## config.mk

```make
export PLATFORM = asap7
export DESIGN_NAME = mcoi_display_driver_flat
export DESIGN_NICKNAME = d
export VERILOG_FILES = /design/src/rtl/mcoi_display_driver_pkg.sv /design/src/rtl/t_display.sv /design/src/rtl/display_shifter.sv /design/src/rtl/mcoi_display_driver.sv /design/src/flat_wrapper.sv
export SDC_FILE = /design/constraint.sdc
export NUM_CORES = 1
export LEC_CHECK = 0
export BUFFER_PORTS_ARGS = -buffer_cell BUFx2_ASAP7_75t_R
export CAP_MARGIN = 40
export CORE_ASPECT_RATIO = 0.6
export CORE_UTILIZATION = 55
export CORNER = BC
export CTS_BUF_LIST = BUFx2_ASAP7_75t_R
export DETAILED_ROUTE_END_ITERATION = 16
export GPL_ROUTABILITY_DRIVEN = 0
export HOLD_SLACK_MARGIN = 15.0
export MAX_ROUTING_LAYER = M5
export PLACE_DENSITY = 0.83
export SLEW_MARGIN = 20
export SYNTH_ARGS = -nofsm -noshare
export SYNTH_HDL_FRONTEND = slang
export SYNTH_SLANG_ARGS = --single-unit
```

## constraint.sdc

```tcl
# times in ps, capacitances in fF
create_clock -name clk_ix -period 330 [get_ports clk_ix]
set_input_delay 16.5 -clock clk_ix [delete_from_list [all_inputs] [get_ports clk_ix]]
set_output_delay 16.5 -clock clk_ix [all_outputs]
set_load 0.5 [all_outputs]
```

## src/rtl/mcoi_display_driver_pkg.sv

```systemverilog
// Shared types and constants for the front-panel display driver.
package DisplayPkg;

  localparam int unsigned NUM_COLUMNS = 8;
  localparam int unsigned COL_W       = 3;

  typedef logic [COL_W-1:0] column_t;

  typedef enum logic [2:0] {
    IDLE,
    LOAD,
    SHIFT,
    LATCH,
    SELECT,
    ON
  } display_state_t;

  // Counter width able to hold 0..n-1, never narrower than one bit.
  function automatic int unsigned cnt_width(input int unsigned n);
    return (n > 1) ? $clog2(n) : 1;
  endfunction

endpackage

```

## src/rtl/t_display.sv

```systemverilog
// Pin bundle towards the LED driver chain.
interface t_display;
  import DisplayPkg::*;

  logic    latch;
  logic    blank;
  column_t csel;
  logic    sclk;
  logic    sin;

  modport producer (output latch, blank, csel, sclk, sin);
  modport consumer (input  latch, blank, csel, sclk, sin);
endinterface

```

## src/rtl/display_shifter.sv

```systemverilog
// Parallel-load shift register with sclk divider; shifts MSB first.
module display_shifter
  import DisplayPkg::*;
#(
  parameter int unsigned ROW_BITS = 16,
  parameter int unsigned CLK_DIV  = 4
) (
  input  logic                clk,
  input  logic                rstn,
  input  logic                load,
  input  logic [ROW_BITS-1:0] load_data,
  output logic                sclk,
  output logic                sin,
  output logic                done_c
);

  localparam int unsigned BIT_W = cnt_width(ROW_BITS);
  localparam int unsigned DIV_W = cnt_width(CLK_DIV);

  logic                active_q;
  logic [ROW_BITS-1:0] sreg_q;
  logic [BIT_W-1:0]    bit_q;
  logic [DIV_W-1:0]    div_q;
  logic                sclk_q;
  logic                sin_q;
  logic                div_end;
  logic                bit_end;

  assign div_end = (div_q == DIV_W'(CLK_DIV - 1));
  assign bit_end = (bit_q == BIT_W'(ROW_BITS - 1));

  // High in the final cycle of the final bit's sclk-high phase.
  assign done_c = active_q && sclk_q && div_end && bit_end;

  assign sclk = sclk_q;
  assign sin  = sin_q;

  // Each bit: sclk low for CLK_DIV cycles, high for CLK_DIV cycles; sin changes only at bit start.
  always_ff @(posedge clk) begin
    if (!rstn) begin
      active_q <= 1'b0;
      sreg_q   <= '0;
      bit_q    <= '0;
      div_q    <= '0;
      sclk_q   <= 1'b0;
      sin_q    <= 1'b0;
    end else if (load) begin
      active_q <= 1'b1;
      sreg_q   <= load_data;
      bit_q    <= '0;
      div_q    <= '0;
      sclk_q   <= 1'b0;
      sin_q    <= load_data[ROW_BITS-1];
    end else if (active_q) begin
      if (!div_end) begin
        div_q <= div_q + DIV_W'(1);
      end else begin
        div_q <= '0;
        if (!sclk_q) begin
          sclk_q <= 1'b1;
        end else begin
          sclk_q <= 1'b0;
          if (bit_end) begin
            active_q <= 1'b0;
          end else begin
            bit_q  <= bit_q + BIT_W'(1);
            sreg_q <= {sreg_q[ROW_BITS-2:0], 1'b0};
            sin_q  <= sreg_q[ROW_BITS-2];
          end
        end
      end
    end
  end

endmodule

```

## src/rtl/mcoi_display_driver.sv

```systemverilog
// Double-buffered 8-column LED scan driver: blank, shift, latch, select, light.
module mcoi_display_driver
  import DisplayPkg::*;
#(
  parameter int unsigned ROW_BITS  = 16,
  parameter int unsigned CLK_DIV   = 4,
  parameter int unsigned ON_CYCLES = 1000
) (
  input  logic                clk_ix,
  input  logic                rstn_ix,
  input  logic                enable_i,
  input  logic                wr_en_i,
  input  column_t             wr_addr_ib,
  input  logic [ROW_BITS-1:0] wr_data_ib,
  input  logic                commit_i,
  output logic                commit_pending_o,
  output logic                frame_done_o,
  t_display.producer          display_x
);

  localparam int unsigned CNT_MAX  = (ON_CYCLES > CLK_DIV) ? ON_CYCLES : CLK_DIV;
  localparam int unsigned CNT_W    = cnt_width(CNT_MAX);
  localparam column_t     LAST_COL = column_t'(NUM_COLUMNS - 1);

  display_state_t      state_q, state_d;
  logic [CNT_W-1:0]    cnt_q, cnt_d;
  column_t             col_q, col_d;
  column_t             csel_q, csel_d;
  logic                blank_q, blank_d;
  logic                latch_q, latch_d;
  logic                pending_q, pending_d;
  logic                frame_done_q, frame_done_d;
  logic                load_c;
  logic                copy_c;
  logic                shift_done_c;
  logic                sclk;
  logic                sin;
  logic [ROW_BITS-1:0] front_q [NUM_COLUMNS];
  logic [ROW_BITS-1:0] back_q  [NUM_COLUMNS];

  // Serialiser for the column being loaded.
  display_shifter #(
    .ROW_BITS (ROW_BITS),
    .CLK_DIV  (CLK_DIV)
  ) u_shifter (
    .clk       (clk_ix),
    .rstn      (rstn_ix),
    .load      (load_c),
    .load_data (front_q[col_q]),
    .sclk      (sclk),
    .sin       (sin),
    .done_c    (shift_done_c)
  );

  // Next-state, counters, and next values of the registered outputs.
  always_comb begin
    state_d      = state_q;
    cnt_d        = cnt_q;
    col_d        = col_q;
    frame_done_d = 1'b0;
    load_c       = 1'b0;
    copy_c       = 1'b0;

    case (state_q)
      IDLE: begin
        if (enable_i) state_d = LOAD;
      end
      LOAD: begin
        load_c  = 1'b1;
        state_d = SHIFT;
      end
      SHIFT: begin
        if (shift_done_c) begin
          state_d = LATCH;
          cnt_d   = '0;
        end
      end
      LATCH: begin
        if (cnt_q == CNT_W'(CLK_DIV - 1)) begin
          state_d = SELECT;
        end else begin
          cnt_d = cnt_q + CNT_W'(1);
        end
      end
      SELECT: begin
        state_d = ON;
        cnt_d   = '0;
      end
      ON: begin
        if (cnt_q == CNT_W'(ON_CYCLES - 1)) begin
          col_d        = col_q + column_t'(1);
          frame_done_d = (col_q == LAST_COL);
          copy_c       = (col_q == LAST_COL) && pending_q;
          state_d      = enable_i ? LOAD : IDLE;
        end else begin
          cnt_d = cnt_q + CNT_W'(1);
        end
      end
      default: state_d = IDLE;
    endcase

    blank_d   = (state_d != ON);
    latch_d   = (state_d == LATCH);
    csel_d    = (state_d == SELECT) ? col_q : csel_q;
    pending_d = commit_i ? 1'b1 : (copy_c ? 1'b0 : pending_q);
  end

  // State, counters and output registers.
  always_ff @(posedge clk_ix) begin
    if (!rstn_ix) begin
      state_q      <= IDLE;
      cnt_q        <= '0;
      col_q        <= '0;
      csel_q       <= '0;
      blank_q      <= 1'b1;
      latch_q      <= 1'b0;
      pending_q    <= 1'b0;
      frame_done_q <= 1'b0;
    end else begin
      state_q      <= state_d;
      cnt_q        <= cnt_d;
      col_q        <= col_d;
      csel_q       <= csel_d;
      blank_q      <= blank_d;
      latch_q      <= latch_d;
      pending_q    <= pending_d;
      frame_done_q <= frame_done_d;
    end
  end

  // Frame buffers: the copy reads back before this edge's write lands.
  always_ff @(posedge clk_ix) begin
    if (!rstn_ix) begin
      front_q <= '{default: '0};
      back_q  <= '{default: '0};
    end else begin
      if (copy_c)  front_q <= back_q;
      if (wr_en_i) back_q[wr_addr_ib] <= wr_data_ib;
    end
  end

  assign display_x.blank = blank_q;
  assign display_x.latch = latch_q;
  assign display_x.csel  = csel_q;
  assign display_x.sclk  = sclk;
  assign display_x.sin   = sin;
  assign commit_pending_o = pending_q;
  assign frame_done_o     = frame_done_q;

endmodule

```

## src/flat_wrapper.sv

```systemverilog
// flat-port wrapper written by rule: the top's interface ports become plain ports
module mcoi_display_driver_flat import DisplayPkg::*;
#(
  parameter int unsigned ROW_BITS  = 16,
  parameter int unsigned CLK_DIV   = 4,
  parameter int unsigned ON_CYCLES = 1000
)
  (clk_ix, rstn_ix, enable_i, wr_en_i, wr_addr_ib, wr_data_ib, commit_i, commit_pending_o, frame_done_o, display_x_latch, display_x_blank, display_x_csel, display_x_sclk, display_x_sin);
  t_display display_x_i ();
  input  logic clk_ix;
  input  logic rstn_ix;
  input  logic enable_i;
  input  logic wr_en_i;
  input  column_t wr_addr_ib;
  input  logic [ROW_BITS-1:0] wr_data_ib;
  input  logic commit_i;
  output logic commit_pending_o;
  output logic frame_done_o;
  output wire logic [$bits(display_x_i.latch)-1:0] display_x_latch;
  output wire logic [$bits(display_x_i.blank)-1:0] display_x_blank;
  output wire logic [$bits(display_x_i.csel)-1:0] display_x_csel;
  output wire logic [$bits(display_x_i.sclk)-1:0] display_x_sclk;
  output wire logic [$bits(display_x_i.sin)-1:0] display_x_sin;
  assign display_x_latch = display_x_i.latch;
  assign display_x_blank = display_x_i.blank;
  assign display_x_csel = display_x_i.csel;
  assign display_x_sclk = display_x_i.sclk;
  assign display_x_sin = display_x_i.sin;
  mcoi_display_driver #(.ROW_BITS(ROW_BITS), .CLK_DIV(CLK_DIV), .ON_CYCLES(ON_CYCLES)) u_core (.clk_ix(clk_ix), .rstn_ix(rstn_ix), .enable_i(enable_i), .wr_en_i(wr_en_i), .wr_addr_ib(wr_addr_ib), .wr_data_ib(wr_data_ib), .commit_i(commit_i), .commit_pending_o(commit_pending_o), .frame_done_o(frame_done_o), .display_x(display_x_i));
endmodule
```

==> results of run 1 <==
==> power by group <==
group	internal [mW]	switching [mW]
combinational	0.0770	0.0822
clock	0.306	0.503
sequential	1.41	0.0198
total	1.79	0.605
==> per-stage QoR <==
step | cells | instance area (um2)
5_1_grt | 1778 | 210
2_1_floorplan | 1544 | 199
6_report | 1778 | 210
3_5_place_dp | 1580 | 195
4_1_cts | 1771 | 209
3_3_place_gp | 1580 | 195
==> cells by family (layout without fill, tap and decap cells) <==
logic type | Yosys count | count (layout) | synth area share (%)
simple gates | 480 | 480 | 21.3
compound gates | 389 | 389 | 22.6
buf+inv | 368 | 494 | 11.3
flops | 303 | 303 | 44.4
xor+xnor | 4 | 4 | 0.322
==> flip-flops by register name, summed over array words and instances (netlist names), 2 cells and up <==
name	cells
u_core.state_q	3
u_core.display_x.csel	3
u_core.u_shifter.div_q	2
u_core.col_q	3
u_core.u_shifter.bit_q	4
u_core.front_q	128
u_core.cnt_q	10
u_core.u_shifter.sreg_q	15
u_core.back_q	128
==> tightest hold or removal path: stages <==
cell and delay, ps:
BUFx2 11, BUFx2 13, BUFx2 13, BUFx2 13, BUFx2 18, OA211x2 23
==> placed cells by master (no fill, tap or decap), types with 7 or more instances in the layout <==
cell,n
DFFHQNx1,302
INVx2,7
AND2x2,7
AND4x1,10
OR3x1,54
AO32x1,8
BUFx6f,8
OA211x2,340
INVx1,241
BUFx2,221
NAND2x1,351
AND3x1,34
OA21x2,27
BUFx3,14
==> layer usage <==
metal | vias to the layer above | part of all wire [%]
M6 | 0 | 0
M7 | - | 0
M1 | 5375 | -
M3 | 881 | 45
M2 | 7473 | 41
M4 | 74 | 12
M5 | 0 | 1.8
==> final cells by class <==
| type | count | area [um2] | share of cell area, % |
|---|---|---|---|
| well taps | 108 | 3.15 | 1.50 |
| inverters | 241 | 10.5 | 5.03 |
| repair buffers | 169 | 13.5 | 6.44 |
| flip-flops and latches | 303 | 88.4 | 42.1 |
| clock inverters | 8 | 0.481 | 0.229 |
| clock buffers | 76 | 5.54 | 2.64 |
| multi-input cells | 873 | 88.1 | 42.0 |
==> what timing repair did <==
action	4_1_cts	5_1_grt
hold buffers	107	7
endpoints found under the hold margin	147	40
endpoints found under the setup margin	0	0
==> worst max path at each step <==
stage / startpoint / endpoint / slack (ps) / depth (start not counted)
2_1_floorplan: u_core.cnt_q[7]$_SDFFE_PN0P_ / u_core.front_q[112]$_SDFFE_PN0P_ / 108 / 8
3_3_place_gp: u_core.cnt_q[7]$_SDFFE_PN0P_ / u_core.front_q[56]$_SDFFE_PN0P_ / 71 / 6
3_5_place_dp: u_core.cnt_q[7]$_SDFFE_PN0P_ / u_core.front_q[56]$_SDFFE_PN0P_ / 67 / 6
4_1_cts: u_core.cnt_q[6]$_SDFFE_PN0P_ / u_core.front_q[56]$_SDFFE_PN0P_ / 66 / 6
5_1_grt: u_core.cnt_q[6]$_SDFFE_PN0P_ / u_core.front_q[41]$_SDFFE_PN0P_ / 44 / 6
6_report: u_core.cnt_q[7]$_SDFFE_PN0P_ / u_core.front_q[76]$_SDFFE_PN0P_ / 37 / 6
==> qor.csv, run 1 <==
stage,metric,value,unit
outcome,status,"complete, no violations",
critical_path,"Max stage delay cell, worst path",DFFHQNx1,
global_routing,grt total ovfl,0,
logic_synthesis,"area leader, netlist",DFFHQNx1,
floorplanning,die height,16.7,um
floorplanning,Initial Utilization,55.7,%
final_layout,nets,1660,
timing,final setup violation count,0,
global_routing,largest net degree at the start of global routing,95,
final_layout,fin util,58.7,%
detailed_routing,detailed-routing wirelength on M2,1540,um
min_path,min-delay src,wr_data_ib[15],
placement,DP Worst Slack,67.1,ps
detailed_routing,Routed Antenna Nets,0,
floorplanning,die width,26.6,um
logic_synthesis,Mapped Area,199,um2
clock_tree,CTS buffer count,48,
detailed_routing,1st-iter DRT viols,473,
critical_path,Worst Path Arrival,354,ps
power,peak supply drop,0.00285,V
critical_path,kind of critical path,reg -> reg,
timing,setup ws final,37.2,ps
timing,setup repair after global routing missed its margin,no,
critical_path,number of buffers and inverters on the critical path,1,
logic_synthesis,Yosys top cell area share,44.4,%
timing,Final Cycle Share,88.7,%
critical_path,worst r2r dst,u_core.front_q[76]$_SDFFE_PN0P_,
logic_synthesis,top-count cell post-synth,NAND2x1,
critical_path,most frequent CP cell,OR3x1,
clock_tree,CTS Sinks,303,
logic_synthesis,commonest cells in the netlist,"NAND2x1 (351), OA211x2 (340), DFFHQNx1 (303)",
clock_tree,CTS tree,built,
timing,Worst Tran Pin Value,190,ps
final_layout,share of cells above drive strength 1,38.2,%
critical_path,required time of the critical path,391,ps
logic_synthesis,Mean Syn Cell Area,0.129,um2
timing,max-slew violation count,0,
min_path,Hold Crit Endpoint,u_core.back_q[63]$_SDFFE_PN0P_,
final_layout,P&R area growth vs syn,5.40,%
detailed_routing,DRC violations left,0,
clock_tree,Clock Latency Late Sink,76,ps
global_routing,M4 Track Usage GR,2.50,%
clock_tree,Post-CTS Setup Bufs,0,
min_path,min-delay worst type,in -> reg,
global_routing,first-pass GRT wire length,5950,um
global_routing,GRT M2 Usage,26.8,%
timing,slew margin rel.,40.7,%
power,leak pwr,138,nW
detailed_routing,via/cell ratio,7.76,
clock_tree,post-CTS sizing,0,
logic_synthesis,YS warnings,1,
power,PwrDens,11400,nW/um2
logic_synthesis,Yosys reg bits,303,
logic_synthesis,post-synthesis sequential area ratio,44.4,%
final_layout,ANT cells,0,
clock_tree,clk slew on worst S/H paths,21,ps
critical_path,cells along the critical path,"OR3x1, OR3x1, OR5x2, BUFx6f, NAND2x1, OA211x2",
clock_tree,Clk Tree Root Cell,BUFx2,
critical_path,Top delay family on crit path,simple AND/OR/NAND/NOR gates,
detailed_routing,DR WL M3,1660,um
power,Design Power,2.40,mW
detailed_routing,Via Count,13803,
detailed_routing,wire length per cell,2.10,um
timing,min Tclk post-route,293,ps
flow_run,max_cap viols,0,
logic_synthesis,synth unique cells,28,
critical_path,R2R cell count,6,
global_routing,gr busiest metal,M2,
logic_synthesis,syn_nets,1568,
logic_synthesis,Post-synth top flop,DFFHQNx1,
critical_path,RR Startpoint,u_core.cnt_q[7]$_SDFFE_PN0P_,
timing,"Hold Vio Cnt, Final",0,
floorplanning,Top Ports,33,
critical_path,Worst Setup End Kind,flip-flop,
global_routing,via count of the first global-routing pass,12059,
timing,clk_skew,8.51,ps
detailed_routing,routed length on M4,453,um
floorplanning,Die ar.,444,um2
global_routing,grt M3 use,18.2,%
placement,DP HPWL,2120,um
critical_path,worst-path fanout max,60,
critical_path,CP peak stage delay,53,ps
floorplanning,row count,54,
critical_path,Worst Setup Start Kind,flip-flop,
timing,TNS Setup,0,ps
clock_tree,CTS Buffer Depth,3,
global_routing,Global Route Usage Sum,13.1,%
final_layout,Fillers,1717,
logic_synthesis,ys async rst share,0,%
detailed_routing,first-pass iteration count of the detailed router,6,
timing,hold slack,21.9,ps
floorplanning,core area,357,um2
clock_tree,number of H-tree levels,2,
timing,Peak Freq,3420,MHz
detailed_routing,drt total wl,3730,um
placement,Port Buffer Count,32,
logic_synthesis,Synth area leaders,"DFFHQNx1 (44%), OA211x2 (20%), NAND2x1 (15%)",
min_path,Hold Crit Depth,6,
logic_synthesis,Post-Syn Instances,1544,
critical_path,R2R Setup Slk,37,ps
(Power assumes the default switching activity.)
==> run 2: changes to the inputs <==
==> constraint.sdc (replaced) <==
# times in ps, capacitances in fF
create_clock -name clk_ix -period 330 [get_ports clk_ix]
set_input_delay 0 -clock clk_ix [delete_from_list [all_inputs] [get_ports clk_ix]]
set_output_delay 0 -clock clk_ix [all_outputs]
set_load 0.5 [all_outputs]
==> run 2 against run 1 <==
Combinational power rose by 7%. Clock power grew 0.9%. Non-clock buffer count rose by 43. Clock-buffer cell count is 3 higher. Sequential power is essentially flat. Hold slack got worse by 1.7 ps. Final area grew 1.5%. Die area unchanged. Largest power group unchanged. First-iteration DRC count increased by 7.8%. Core utilization grew 0.85 points. Via count increased by 1.1%. Highest routed layer unchanged. Critical path depth unchanged.
==> qor.csv, run 2 (same netlist as run 1, synthesis figures left out) <==
stage,metric,value,unit
detailed_routing,Via Count,13954,
final_layout,Fillers,1748,
critical_path,R2R Setup Slk,6,ps
detailed_routing,wire length per cell,2.12,um
global_routing,via count of the first global-routing pass,12289,
critical_path,Crit. Startpoint,u_core.cnt_q[7]$_SDFFE_PN0P_,
critical_path,RR Startpoint,u_core.cnt_q[7]$_SDFFE_PN0P_,
flow_run,max_cap viols,0,
power,PwrDens,11300,nW/um2
detailed_routing,via/cell ratio,7.66,
global_routing,first-pass GRT wire length,6140,um
timing,Worst Tran Pin Value,229,ps
final_layout,share of cells above drive strength 1,39.8,%
floorplanning,core area,357,um2
final_layout,nets,1703,
timing,max-slew violation count,0,
timing,setup repair after global routing missed its margin,no,
global_routing,largest net degree at the start of global routing,105,
timing,Peak Freq,3090,MHz
power,leak pwr,141,nW
min_path,min-delay worst type,in -> reg,
final_layout,register area,88.4,um2
placement,Port Buffer Count,32,
final_layout,most frequent cells in the layout,"NAND2x1 (351), OA211x2 (340), DFFHQNx1 (302)",
floorplanning,Top Ports,33,
placement,DP HPWL,2190,um
final_layout,"commonest non-fill, non-tap cell in the layout",NAND2x1,
clock_tree,CTS Buffer Depth,3,
floorplanning,row count,54,
clock_tree,post-CTS sizing,0,
clock_tree,Clk Tree Root Cell,BUFx2,
detailed_routing,Routed Antenna Nets,0,
detailed_routing,DR WL M3,1690,um
outcome,status,"complete, no violations",
detailed_routing,1st-iter DRT viols,510,
final_layout,ANT cells,0,
timing,min Tclk post-route,324,ps
critical_path,worst-path fanout max,104,
power,peak supply drop,0.00311,V
final_layout,P&R area growth vs syn,6.93,%
detailed_routing,drt total wl,3860,um
clock_tree,CTS tree,built,
final_layout,biggest regs,"u_core.back_q (128), u_core.front_q (128), u_core.u_shifter.sreg_q (15)",
floorplanning,die width,26.6,um
power,Design Power,2.41,mW
clock_tree,CTS Sinks,303,
critical_path,R2R cell count,6,
timing,"Hold Vio Cnt, Final",0,
critical_path,kind of critical path,reg -> reg,
global_routing,Global Route Usage Sum,13.6,%
detailed_routing,first-pass iteration count of the detailed router,6,
critical_path,Worst Setup Start Kind,flip-flop,
critical_path,Worst Setup EP,u_core.front_q[73]$_SDFFE_PN0P_,
final_layout,area occupied by multi-input gates,88.1,um2
clock_tree,clk slew on worst S/H paths,21,ps
timing,clk_skew,7.39,ps
floorplanning,die height,16.7,um
timing,TNS Setup,0,ps
critical_path,Worst Setup End Kind,flip-flop,
timing,Final Cycle Share,98.2,%
clock_tree,number of H-tree levels,2,
clock_tree,CTS buffer count,48,
detailed_routing,DRC violations left,0,
clock_tree,Clock Latency Late Sink,75,ps
floorplanning,Die ar.,444,um2
floorplanning,Initial Utilization,55.7,%
critical_path,Worst Path Arrival,385,ps
detailed_routing,routed length on M4,494,um
timing,slew margin rel.,28.5,%
timing,final setup violation count,0,
critical_path,worst r2r dst,u_core.front_q[73]$_SDFFE_PN0P_,
critical_path,required time of the critical path,391,ps
global_routing,grt total ovfl,0,
min_path,min-delay src,wr_data_ib[11],
detailed_routing,detailed-routing wirelength on M2,1600,um
==> run 2: cell types whose count changed in the layout (fill, tap and decap cells not counted), sizes merged <==
cell,previous run,this run
INV,249,246
BUF,245,291
==> run 2: critical path: stages (launching register included) <==
cell	delay (ps)
DFFHQNx1	53
OR3x1	30
OR3x1	22
OR5x2	52
BUFx24	31
NAND2x1	30
OA211x2	24
==> run 2: layout make-up <==
type | instances | area share (%)
Sequential cell | 303 | 41.5
Multi-Input combinational cell | 873 | 41.4
Timing Repair Buffer | 212 | 7.75
Inverter | 241 | 4.95
Clock buffer | 79 | 2.71
Tap cell | 108 | 1.48
Clock inverter | 5 | 0.151
==> run 2: what timing repair did <==
item	4_1_cts	5_1_grt
hold buffers	149	6
endpoints found under the hold margin	153	8
setup buffers	0	0
==> run 2: per-layer routing <==
metal	vias to the layer above	track usage, %	share of wire [%]
M1	5461	-	-
M2	7465	28.4	42
M3	938	18.5	44
M4	90	2.47	13
M5	0	1.78	1.9
M6	0	-	0
M7	-	-	0
==> run 2: per-stage QoR <==
step,utilization [%],worst slack (ps),instances,instance area (um2),hold WS (ps)
after floorplan,-,108,1544,199,11.1
after global placement,54.7,67.7,1582,195,26.5
after detailed placement,54.7,62.5,1582,195,26.6
after CTS,59.4,60.9,1815,212,15.2
after global routing,59.5,20.9,1821,213,15.0
final,59.5,5.93,1821,213,20.2
==> run 2: report_power, final <==
group	leakage (nW)	internal (mW)	total (mW)	switching, mW
Combinational	87.2	0.0838	0.170	0.0864
Clock	3.63	0.315	0.816	0.500
Sequential	49.9	1.41	1.43	0.0197
==> run 2: worst min path at each step <==
stage	cells past startpoint	end
finish	8	u_core.back_q[59]$_SDFFE_PN0P_
global route	8	u_core.back_q[88]$_SDFFE_PN0P_
CTS	8	u_core.back_q[49]$_SDFFE_PN0P_
detailed placement	3	u_core.commit_pending_o$_SDFFE_PN0P_
global placement	3	u_core.commit_pending_o$_SDFFE_PN0P_
floorplan	1	u_core.back_q[0]$_SDFFE_PN0P_
